**config.mk**
```make
export PLATFORM = ihp-sg13g2
export DESIGN_NAME = dispense_sequencer_flat
export DESIGN_NICKNAME = d
export VERILOG_FILES = /design/src/rtl/dispense_sequencer_if.sv /design/src/rtl/dispense_sequencer.sv /design/src/flat_wrapper.sv
export SDC_FILE = /design/constraint.sdc
export NUM_CORES = 1
export LEC_CHECK = 0
export BUFFER_PORTS_ARGS = -buffer_cell sg13g2_buf_2
export CORE_MARGIN = 17
export CORE_UTILIZATION = 40
export CTS_CLUSTER_SIZE = 8
export DETAILED_ROUTE_END_ITERATION = 10
export GPL_ROUTABILITY_DRIVEN = 0
export PLACE_DENSITY = 0.62
export SLEW_MARGIN = 0
export SYNTH_ARGS = -nofsm -noshare
export SYNTH_HDL_FRONTEND = slang
export SYNTH_SLANG_ARGS = --single-unit
export TNS_END_PERCENT = 50
```
**constraint.sdc**
```tcl
create_clock -name clk -period 2.7 [get_ports clk]
set_input_delay 0.405 -clock clk [delete_from_list [all_inputs] [get_ports clk]]
set_output_delay 0.405 -clock clk [all_outputs]
set_load 0.01 [all_outputs]
```
**src/rtl/dispense_sequencer_if.sv**
```systemverilog
// rtl/dispense_sequencer_if.sv - request, sensor and indicator signals of the dispense sequencer
interface dispense_sequencer_if;
    logic       dispense_req;
    logic       cup_ok;
    logic       fault_clr;
    logic       busy;
    logic       cup_drop;
    logic       valve_open;
    logic       led_yellow;
    logic       led_green;
    logic       fault;
    logic [7:0] served_cnt;

    modport master (
        output dispense_req, cup_ok, fault_clr,
        input  busy, cup_drop, valve_open, led_yellow, led_green, fault, served_cnt
    );

    modport slave (
        input  dispense_req, cup_ok, fault_clr,
        output busy, cup_drop, valve_open, led_yellow, led_green, fault, served_cnt
    );
endinterface

```
**src/rtl/dispense_sequencer.sv**
```systemverilog
// rtl/dispense_sequencer.sv - cup drop, timed pour and done sequencing with cup fault guard
module dispense_sequencer #(
    parameter int CUP_CYCLES  = 4,
    parameter int POUR_CYCLES = 16,
    parameter int DONE_CYCLES = 8,
    parameter int CNT_W       = 8
) (
    input logic                 clk,
    input logic                 rst,
    dispense_sequencer_if.slave bus
);

    typedef enum logic [2:0] {
        IDLE  = 3'd0,
        CUP   = 3'd1,
        POUR  = 3'd2,
        DONE  = 3'd3,
        FAULT = 3'd4
    } state_t;

    localparam logic [CNT_W-1:0] CUP_LAST  = CNT_W'(CUP_CYCLES - 1);
    localparam logic [CNT_W-1:0] POUR_LAST = CNT_W'(POUR_CYCLES - 1);
    localparam logic [CNT_W-1:0] DONE_LAST = CNT_W'(DONE_CYCLES - 1);

    state_t           state;
    state_t           state_next;
    logic [CNT_W-1:0] cnt;
    logic [CNT_W-1:0] cnt_next;
    logic             pending;
    logic             pending_next;
    logic [7:0]       served;
    logic [7:0]       served_next;
    logic             phase_end;

    assign phase_end = (cnt == '0);

    // State, phase counter, pending flag and served counter registers
    always_ff @(posedge clk) begin
        if (rst) begin
            state   <= IDLE;
            cnt     <= '0;
            pending <= 1'b0;
            served  <= 8'd0;
        end else begin
            state   <= state_next;
            cnt     <= cnt_next;
            pending <= pending_next;
            served  <= served_next;
        end
    end

    // Next-state logic; a phase counter reload always accompanies entry into a timed state
    always_comb begin
        state_next   = state;
        cnt_next     = (cnt != '0) ? cnt - 1'b1 : '0;
        pending_next = pending;
        served_next  = served;
        unique case (state)
            IDLE: begin
                if (bus.dispense_req) begin
                    state_next = CUP;
                    cnt_next   = CUP_LAST;
                end
            end
            CUP: begin
                if (bus.dispense_req) begin
                    pending_next = 1'b1;
                end
                if (phase_end) begin
                    if (bus.cup_ok) begin
                        state_next = POUR;
                        cnt_next   = POUR_LAST;
                    end else begin
                        state_next   = FAULT;
                        pending_next = 1'b0;
                    end
                end
            end
            POUR: begin
                if (bus.dispense_req) begin
                    pending_next = 1'b1;
                end
                if (!bus.cup_ok) begin
                    state_next   = FAULT;
                    pending_next = 1'b0;
                end else if (phase_end) begin
                    state_next  = DONE;
                    cnt_next    = DONE_LAST;
                    served_next = served + 8'd1;
                end
            end
            DONE: begin
                if (phase_end) begin
                    // A request on the last cycle is served directly instead of being queued
                    if (pending || bus.dispense_req) begin
                        state_next   = CUP;
                        cnt_next     = CUP_LAST;
                        pending_next = 1'b0;
                    end else begin
                        state_next = IDLE;
                    end
                end else if (bus.dispense_req) begin
                    pending_next = 1'b1;
                end
            end
            FAULT: begin
                cnt_next = '0;
                if (bus.fault_clr) begin
                    state_next = IDLE;
                end
            end
            default: begin
                state_next   = IDLE;
                cnt_next     = '0;
                pending_next = 1'b0;
            end
        endcase
    end

    // Moore output decode from the registered state only
    always_comb begin
        bus.busy       = (state == CUP) || (state == POUR) || (state == DONE);
        bus.cup_drop   = (state == CUP);
        bus.valve_open = (state == POUR);
        bus.led_yellow = (state == CUP) || (state == POUR);
        bus.led_green  = (state == DONE);
        bus.fault      = (state == FAULT);
        bus.served_cnt = served;
    end

endmodule

```
**src/flat_wrapper.sv**
```systemverilog
// flat-port wrapper written by rule: the top's interface ports become plain ports
module dispense_sequencer_flat 
#(
    parameter int CUP_CYCLES  = 4,
    parameter int POUR_CYCLES = 16,
    parameter int DONE_CYCLES = 8,
    parameter int CNT_W       = 8
)
  (clk, rst, bus_dispense_req, bus_cup_ok, bus_fault_clr, bus_busy, bus_cup_drop, bus_valve_open, bus_led_yellow, bus_led_green, bus_fault, bus_served_cnt);
  dispense_sequencer_if bus_i ();
  input logic clk;
  input logic rst;
  input wire logic [$bits(bus_i.dispense_req)-1:0] bus_dispense_req;
  input wire logic [$bits(bus_i.cup_ok)-1:0] bus_cup_ok;
  input wire logic [$bits(bus_i.fault_clr)-1:0] bus_fault_clr;
  output wire logic [$bits(bus_i.busy)-1:0] bus_busy;
  output wire logic [$bits(bus_i.cup_drop)-1:0] bus_cup_drop;
  output wire logic [$bits(bus_i.valve_open)-1:0] bus_valve_open;
  output wire logic [$bits(bus_i.led_yellow)-1:0] bus_led_yellow;
  output wire logic [$bits(bus_i.led_green)-1:0] bus_led_green;
  output wire logic [$bits(bus_i.fault)-1:0] bus_fault;
  output wire logic [$bits(bus_i.served_cnt)-1:0] bus_served_cnt;
  assign bus_i.dispense_req = bus_dispense_req;
  assign bus_i.cup_ok = bus_cup_ok;
  assign bus_i.fault_clr = bus_fault_clr;
  assign bus_busy = bus_i.busy;
  assign bus_cup_drop = bus_i.cup_drop;
  assign bus_valve_open = bus_i.valve_open;
  assign bus_led_yellow = bus_i.led_yellow;
  assign bus_led_green = bus_i.led_green;
  assign bus_fault = bus_i.fault;
  assign bus_served_cnt = bus_i.served_cnt;
  dispense_sequencer #(.CUP_CYCLES(CUP_CYCLES), .POUR_CYCLES(POUR_CYCLES), .DONE_CYCLES(DONE_CYCLES), .CNT_W(CNT_W)) u_core (.clk(clk), .rst(rst), .bus(bus_i));
endmodule
```
==> results of run 1 <==
[synth_stat cells (3+ instances only)]
master	instances	area share [%]
nand3_1	4	1.6
nor2_1	12	3.8
and2_1	7	2.8
inv_1	7	1.7
nand4_1	3	1.4
o21ai_1	11	4.4
nand2b_1	6	2.4
nand2_1	6	1.9
buf_1	3	0.96
nor3_1	12	4.8
a21oi_1	11	4.4
dfrbpq_1	20	43
mux2_1	7	5.6
a22oi_1	3	1.4
nor2b_1	11	4.4
[cells in the final DEF, fill, tap and decap left out, drive strengths merged, types with 3 or more instances in the layout]
master and n:
nand2 6, nor4 4, nand4 3, a22oi 3, nand2b 6, a21oi 11, nor2b 12, nand3 4
inv 7, nor2 12, nor3 13, mux2 7, o21ai 11, buf 29, dfrbpq 20, and2 7
tiehi 20
[where the power goes]
part	switching (mW)	internal, mW
clock	0.0693	0.0681
sequential	0.0345	0.462
combinational	0.184	0.129
[registers in the layout, indices dropped and copies added, names as in the netlist]
name,flops
u_core.cnt,8
u_core.bus.served_cnt,8
u_core.state,3
u_core.pending,1
[path summary, 6_finish.rpt]
| check | slack (ps) | start | cells past startpoint | endpoint |
|---|---|---|---|---|
| min reg2reg | 320 | u_core.cnt[7]$_SDFF_PP0_ | 2 | u_core.cnt[7]$_SDFF_PP0_ |
| max | 1280 | u_core.state[0]$_SDFFE_PP0P_ | 4 | bus_fault |
| min | 320 | u_core.cnt[7]$_SDFF_PP0_ | 2 | u_core.cnt[7]$_SDFF_PP0_ |
| max reg2reg | 1400 | u_core.cnt[0]$_SDFF_PP0_ | 5 | u_core.bus.served_cnt[6]$_SDFFE_PP0P_ |
[critical path: cells and delay by family (launching register included)]
kind | cells | cell delay (ps)
buffers and inverters | 2 | 220
AND/OR/NAND/NOR | 2 | 400
flip-flops | 1 | 210
[cell families after synthesis]
| family | share of synthesized area (%) |
|---|---|
| buffers and inverters | 5.69 |
| flip-flops | 43.3 |
| other | 0.321 |
| AO/OA/AOI/OAI | 11.5 |
| multiplexers | 5.61 |
| XOR/XNOR | 1.92 |
| AND/OR/NAND/NOR | 31.7 |
[metal layers]
layer / track usage, % / part of all wire (%) / vias to the layer above
Metal5: 0 / 0 / -
Metal4: 0 / 0.61 / 0
Metal3: 7.66 / 41 / 10
Metal2: 13.9 / 59 / 463
Metal1: - / - / 590
[area by class of cell]
class	instances	area (um2)	area share [%]
multi-input cells	112	1150	44.3
flip-flops and latches	20	980	37.8
repair buffers	24	207	7.98
tie cells	20	145	5.60
clock buffers	5	72.6	2.80
inverters	7	38.1	1.47
==> results.md, run 1 <==
- Dpl hpwl: roughly 3.2 mm
- Buffers added on ports: 18
- Die Height: 109 um
- Synthesis-to-layout area growth: 14.4%
- Initial antenna violation count: 0
- Vias per cell: around 5.7
- Leakage power: roughly 180 nW
- Syn_area_per_cell: roughly 16 um2
- Slew HR: 85.7%
- Worst-Margin Slew: 359 ps
- Cell area after layout: 2590 um2
- Fin. max-slew vios: 0
- PD cells: 366 nW/um2
- Die X-Extent: around 110 um
- Ys Warns: 1
- Row count: 19
- Required time worst endpoint: ~2300 ps
- Setup CP Type: register to primary output
- Fin crit period: around 1400 ps
- Post-Layout Cell Count: between 150 and 200
- Period utilization: between 50 and 60%
- Initial core utilization: 42.1%
- RSZ-0062 raised after global routing: no
- Die area: around 12000 um2
- CTS tree: done
- 1st-iter DRT viols: 66
- Metal3 WL post-DR: 1.67 mm
- Cells after synthesis: 146
- DRT antenna net count: 0
- Smallest hold slack: around 320 ps
- Gr usage total: slightly above 5%
- Crit. End Element: primary output
- Yosys cell types: 31
- Outcome: finished, final reports clean
- Vias: between 1000 and 1500
- Htree depth: 2
- Total power: about 0.95 mW
- Final Hold Vio Count: 0
- Drt total wl: around 4.1 mm
- I/O pins: 19
- Vias in the first global route: approximately 1100
- Setup-failing EPs final: 0
- Synth Cell Area: around 2300 um2
- Crit Path Max Fanout: 7
- Nets: roughly 200
- Post-Route Setup TNS: 0 ps
- Ant diodes: 0
- FF+latch count, synth: 20
- Max clock buf depth: 2
- Hold Crit Class: register to register
- TritonCTS Buffers: 5
- Tapcell Cnt: 0
- Largest net degree at the start of global routing: 9
- Filler cells: approximately 350
- Finished Core Util: roughly half
- Fin worst setup slack: 1280 ps
- CTS Root Cell: buf_4
- Post-CTS sizing: 0
- Place WS: 1250 ps
- Max-fanout violation count: 0
- Post-DP Area: between 2000 and 3000 um2
- Post-CTS setup buffer count: 0
- Core box area: 5380 um2
- Peak VDD IR: 2.16 mV
- CP peak stage delay: around 250 ps
- CP Cell Sequence: buf_1, nor2_1, and2_1, buf_2
- Max Cap Violations: 0
- DR pass1 iterations: 4
- Startpoint Class: register
- Share of cells above drive strength 1: between 10 and 15%
- Dpl cells: 183
- DR WL/cell: around 22 um
- # hold bufs at CTS: 0
- Critical Path AT: 1020 ps
- Metal4 wire len: between 20 and 30 um
- Clock-pin slew on the worst setup and hold paths: around 40 ps
- DRC errors left: 0
- Clock skew: about 2.8 ps
- Fmax: about 700 MHz
- CTS Sinks: 20
- Metal2 WL: 2.40 mm
- Dominant synthesized flop cell: dfrbpq_1
- First-pass GRT wire length: around 6.8 mm
- Clock latency on the worst-skew pair: 190 ps
- Seq/Total Area, Yosys: a little over two fifths
- Critical path's slowest cell: nor2_1
- Overflow after GRT: 0
No activity file was read; power rests on OpenSTA's default activity.
==> run 2, diff against run 1 <==
==> constraint.sdc (replaced) <==
create_clock -name clk -period 1.4 [get_ports clk]
set_input_delay 0.21 -clock clk [delete_from_list [all_inputs] [get_ports clk]]
set_output_delay 0.21 -clock clk [all_outputs]
set_load 0.01 [all_outputs]
==> run 2 against run 1 <==
Via count is 0.19% higher. Clock skew is 1.2 ps higher. Total power is 92% higher. Clock power is 88% higher. Hold slack worse by 100 ps. Global-route usage is 0.18 points lower. Combinational power is 90% higher. Critical path depth stayed put. Clock-buffer cell count stayed put. Core utilization stayed put. Final cell count stayed put. Die area stayed put. Highest routed layer unchanged.
==> results.md, run 2 (synthesis results as in run 1) <==
- Outcome: finished, final reports clean
- Fmax: just over 800 MHz
- I/O pins: 19 (unchanged)
- Max-fanout violation count: 0 (unchanged)
- Post-CTS setup buffer count: 0 (unchanged)
- Worst r2r src: u_core.cnt[0]$_SDFF_PP0_
- PD cells: 703 nW/um2 (+92%)
- Share of cells above drive strength 1: 14.4% (unchanged)
- Drt total wl: 3.95 mm (-3.5%)
- Initial antenna violation count: 0 (unchanged)
- CTS Sinks: 20 (unchanged)
- Ant diodes: 0 (unchanged)
- Vias in the first global route: 1112 (-3.1%)
- Slew HR: 86.1% (+0.41 points)
- RSZ-0062 raised after global routing: no
- R2R cell count: 4 (-1)
- CTS Root Cell: buf_4
- Die area: 11900 um2 (unchanged)
- Die Height: 109 um (unchanged)
- Critical Path AT: 1020 ps (about the same)
- Fin. max-slew vios: 0 (unchanged)
- Gr usage total: 5.00% (-0.18 points)
- CP endpoint: bus_fault
- TritonCTS Buffers: 5 (unchanged)
- Core box area: 5380 um2 (unchanged)
- Metal4 wire len: 49 um (+96%)
- Critical path's slowest cell: nor2_1
- DR WL/cell: 21.0 um (-3.5%)
- Tapcell Cnt: 0 (unchanged)
- Max Cap Violations: 0 (unchanged)
- CP Cell Sequence: buf_1, nor2_1, and2_1, buf_2
- Htree depth: 2 (unchanged)
- CP bufs+invs: 2 (unchanged)
- Peak VDD IR: 4.14 mV (+92%)
- Post-CTS sizing: 0 (unchanged)
- Crit. path cell count: 4 (unchanged)
- Required time worst endpoint: 1190 ps (-1110 ps)
- Nets: 195 (unchanged)
- Clock-pin slew on the worst setup and hold paths: 40 ps (about the same)
- Buffers added on ports: 18 (unchanged)
- Post-Route Setup TNS: 0 ps (unchanged)
- Leakage power: 180 nW (+1.3%)
- Fin crit period: 1230 ps
- Final Hold Vio Count: 0 (unchanged)
- DR pass1 iterations: 4 (unchanged)
- Dpl hpwl: 3.10 mm (-4.3%)
- CP peak stage delay: 240 ps (about the same)
- Largest net degree at the start of global routing: 9 (unchanged)
- Metal3 WL post-DR: 1.71 mm (+2.7%)
- Die X-Extent: 109 um (unchanged)
- Initial core utilization: 42.1% (unchanged)
- DRT antenna net count: 0 (unchanged)
- Metal2 WL: 2.18 mm (-8.8%)
- Vias: 1065 (+0.19%)
- Period utilization: between 80 and 90%
- Cell family with most CP delay: simple AND/OR/NAND/NOR gates
- Max clock buf depth: 2 (unchanged)
- Startpoint Class: register
- Total power: 1.82 mW (+92%)
- Setup CP Type: register to primary output
- Crit Path Max Fanout: 7 (unchanged)
- Crit path from: u_core.state[1]$_SDFFE_PP0P_
- Most frequent cells in the layout: 20 x dfrbpq_1, 20 x tiehi, 18 x buf_2
- Hold Crit Class: input port to register
- Worst reg2reg path endpoint: u_core.bus.served_cnt[2]$_SDFFE_PP0P_
- Row count: 19 (unchanged)
- Clock latency on the worst-skew pair: 190 ps (about the same)
- Worst-Margin Slew: 348 ps (-10.3 ps)
- Overflow after GRT: 0 (unchanged)
- Crit. End Element: primary output
- Worst R2R Setup Slack: 220 ps (-1180 ps)
- 1st-iter DRT viols: 92 (+39%)
- Setup-failing EPs final: 0 (unchanged)
- CTS tree: done
- First-pass GRT wire length: 6.62 mm (-3.0%)
- # hold bufs at CTS: 0 (unchanged)
- Synthesis-to-layout area growth: 14.4% (unchanged)
- Clock skew: 4.04 ps (+1.19 ps)
- Worst Hold Path Cells: 2 (unchanged)
- DRC errors left: 0 (unchanged)
- Finished Core Util: 48.2% (unchanged)
- Vias per cell: 5.66 (+0.19%)
==> run 2: cell type report <==
cell class | count | area [um2]
repair buffers | 24 | 207
fillers | 339 | 2790
clock buffers | 5 | 72.6
tie cells | 20 | 145
flip-flops and latches | 20 | 980
inverters | 7 | 38.1
multi-input cells | 112 | 1150
==> run 2: metal layers <==
layer   part of all wire [%]  track usage, %  up-vias
Metal4                   1.2               0        0
Metal2                    55            12.5      466
Metal1                     -               -      592
Metal3                    43            8.05        7
Metal5                     0               0        -
==> run 2: worst min-delay path by stage <==
stage,startpoint,end,slack [ps]
2_1_floorplan,u_core.cnt[7]$_SDFF_PP0_,u_core.cnt[7]$_SDFF_PP0_,280
3_3_place_gp,u_core.cnt[7]$_SDFF_PP0_,u_core.cnt[7]$_SDFF_PP0_,300
3_5_place_dp,u_core.cnt[7]$_SDFF_PP0_,u_core.cnt[7]$_SDFF_PP0_,310
4_1_cts,rst,u_core.pending$_SDFFE_PP0P_,220
5_1_grt,rst,u_core.pending$_SDFFE_PP0P_,210
6_report,rst,u_core.pending$_SDFFE_PP0P_,220
==> run 2: metrics by stage <==
step	area [um2]	cells	setup WS [ps]	hold WS [ps]
finish	2590	188	172	220
global route	2590	188	75.0	215
CTS	2590	188	171	215
detailed placement	2520	183	185	315
global placement	2520	183	221	299
floorplan	2400	165	339	283
==> run 2: worst register-to-register path: stages, from the launching register on <==
cell	delay [ps]
dfrbpq_1	230
nor4_2	210
nand2_1	230
nor3_1	200
mux2_1	200
==> run 2: power breakdown <==
| group | total (mW) | internal, mW | switching (mW) |
|---|---|---|---|
| clock network | 0.259 | 0.131 | 0.128 |
| registers | 0.963 | 0.892 | 0.0715 |
| logic | 0.598 | 0.250 | 0.349 |
| total | 1.82 | 1.27 | 0.548 |
==> run 3, diff against run 2 <==
--- a/config.mk
+++ b/config.mk
@@ -11,6 +11,7 @@
 export CTS_CLUSTER_SIZE = 8
 export DETAILED_ROUTE_END_ITERATION = 10
 export GPL_ROUTABILITY_DRIVEN = 0
+export GPL_TIMING_DRIVEN = 0
 export PLACE_DENSITY = 0.62
 export SLEW_MARGIN = 0
 export SYNTH_ARGS = -nofsm -noshare
==> run 3 against run 2 <==
Largest cell class unchanged. Register-to-register slack got worse by 130 ps. Non-clock buffer count up 9. Sequential share of layout area down 1.7 points. Hold slack gained 27 ps. Routed wire length up 2.8%. Critical endpoint is now bus_led_green. Highest routed layer unchanged. Final cell count increased by 4.8%. Die area unchanged. Clock skew up 0.77 ps.
==> results.md, run 3 (synthesis results as in run 1) <==
- Cell area after layout: 2710 um2 (+4.6%)
- Critical Path AT: 1110 ps (+90 ps)
- Synthesis-to-layout area growth: 19.7%
- Clock skew: 4.81 ps (+0.768 ps)
- Nets: 204 (+4.6%)
- Clock latency on the worst-skew pair: 190 ps (about the same)
- DR WL/cell: 20.6 um (-1.9%)
- DRC errors left: 0 (unchanged)
- Clock-pin slew on the worst setup and hold paths: 40 ps (about the same)
- Most frequent cells in the layout: 20 x dfrbpq_1, 20 x tiehi, 19 x buf_2
- Max Cap Violations: 0 (unchanged)
- Outcome: finished, final reports clean
- Vias in the first global route: 1169 (+5.1%)
- Largest net degree at the start of global routing: 9 (unchanged)
- Die area: 11900 um2 (unchanged)
- DR pass1 iterations: 4 (unchanged)
- Die Height: 109 um (unchanged)
- Ant diodes: 0 (unchanged)
- Tapcell Cnt: 0 (unchanged)
- 1st-iter DRT viols: 123 (+34%)
- Max clock buf depth: 2 (unchanged)
- Post-Layout Cell Count: 197 (+4.8%)
- Vias per cell: 5.66 (about the same)
- Slew HR: 85.2% (-0.92 points)
- Setup-failing EPs final: 0 (unchanged)
- Core box area: 5380 um2 (unchanged)
- Peak VDD IR: 5.08 mV (+23%)
- Initial antenna violation count: 0 (unchanged)
- TritonCTS Buffers: 5 (unchanged)
- PD cells: 695 nW/um2 (-1.0%)
- Share of cells above drive strength 1: 15.7% (+1.4 points)
- CTS tree: done
- Required time worst endpoint: 1190 ps (about the same)
- Vias: 1115 (+4.7%)
- I/O pins: 19 (unchanged)
- Overflow after GRT: 0 (unchanged)
- Worst-Margin Slew: 371 ps (+22.9 ps)
- Initial core utilization: 42.1% (unchanged)
- Finished Core Util: 50.4% (+2.2 points)
- Period utilization: 94.0% (+6.3 points)
- Final Hold Vio Count: 0 (unchanged)
- Hold Crit Class: input port to register
- Gr usage total: 5.22% (+0.21 points)
- # hold bufs at CTS: 0 (unchanged)
- CTS Root Cell: buf_4
- First-pass GRT wire length: 7.03 mm (+6.1%)
- Dpl hpwl: 3.19 mm (+3.1%)
- Row count: 19 (unchanged)
- Die X-Extent: 109 um (unchanged)
- Crit Path Max Fanout: 8 (+1)
- Startpoint Class: register
- Setup CP Type: register to primary output
- Crit. End Element: primary output
- Leakage power: 178 nW (-1.0%)
- Dpl cells: 189 (+3.3%)
- Drt total wl: 4.06 mm (+2.8%)
- DRT antenna net count: 0 (unchanged)
- Fin. max-slew vios: 0 (unchanged)
- Post-DP Area: 2610 um2 (+3.6%)
- Total power: 1.89 mW (+3.5%)
- Max-fanout violation count: 0 (unchanged)
- Fmax: 760 MHz (-6.7%)
- Fin crit period: 1320 ps (+88.6 ps)
- Htree depth: 2 (unchanged)
- Buffers added on ports: 18 (unchanged)
- CTS Sinks: 20 (unchanged)
run 3: power breakdown:
group	internal [mW]	total (mW)	switching [mW]
logic	0.298	0.685	0.387
registers	0.892	0.946	0.0543
clock network	0.131	0.254	0.123
total	1.32	1.89	0.565
run 3: final cells by class:
cell class / count / area, um2
multi-input combinational: 112 / 1150
fill: 327 / 2670
inverter: 7 / 38.1
buffer: 6 / 90.7
timing repair buffer: 27 / 236
clock buffer: 5 / 72.6
tie: 20 / 145
sequential: 20 / 980
run 3: timing repair:
item | CTS | global route
resized for setup | 0 | 0
pin swaps | 1 | 1
setup buffers | 1 | 2
gates cloned | 0 | 0
setup endpoints to repair | 2 | 5
run 3: path summary, 6_finish.rpt:
check                                from                                    end  slack, ps  cells past startpoint
min                            bus_cup_ok               u_core.cnt[3]$_SDFF_PP0_        250                      3
max reg2reg  u_core.state[1]$_SDFFE_PP0P_  u_core.bus.served_cnt[3]$_SDFFE_PP0P_         90                      7
min reg2reg      u_core.cnt[7]$_SDFF_PP0_               u_core.cnt[7]$_SDFF_PP0_        320                      2
max          u_core.state[1]$_SDFFE_PP0P_                          bus_led_green         80                      6
run 3: metrics by stage:
step	TNS (ps)	hold slack [ps]	setup slack, ps
after floorplan	0	283	339
after global placement	0	303	194
after detailed placement	-2.18	305	-2.18
after CTS	0	237	83.1
after global routing	-6.56	262	-6.56
final	0	247	83.7
run 3: layer usage:
layer   GRT usage, %  wire length [um]  up-vias
Metal1             -                 -      611
Metal2          14.2              2300      480
Metal3          7.58              1620       24
Metal4             0               130        0
Metal5             0                 0        -
run 3: worst max-delay path, cell delays in order, from the launching register on:
cell and delay (ps):
dfrbpq_1 220, buf_16 90, buf_1 160, nor2b_2 190, buf_1 90, and2_1 90
buf_2 80
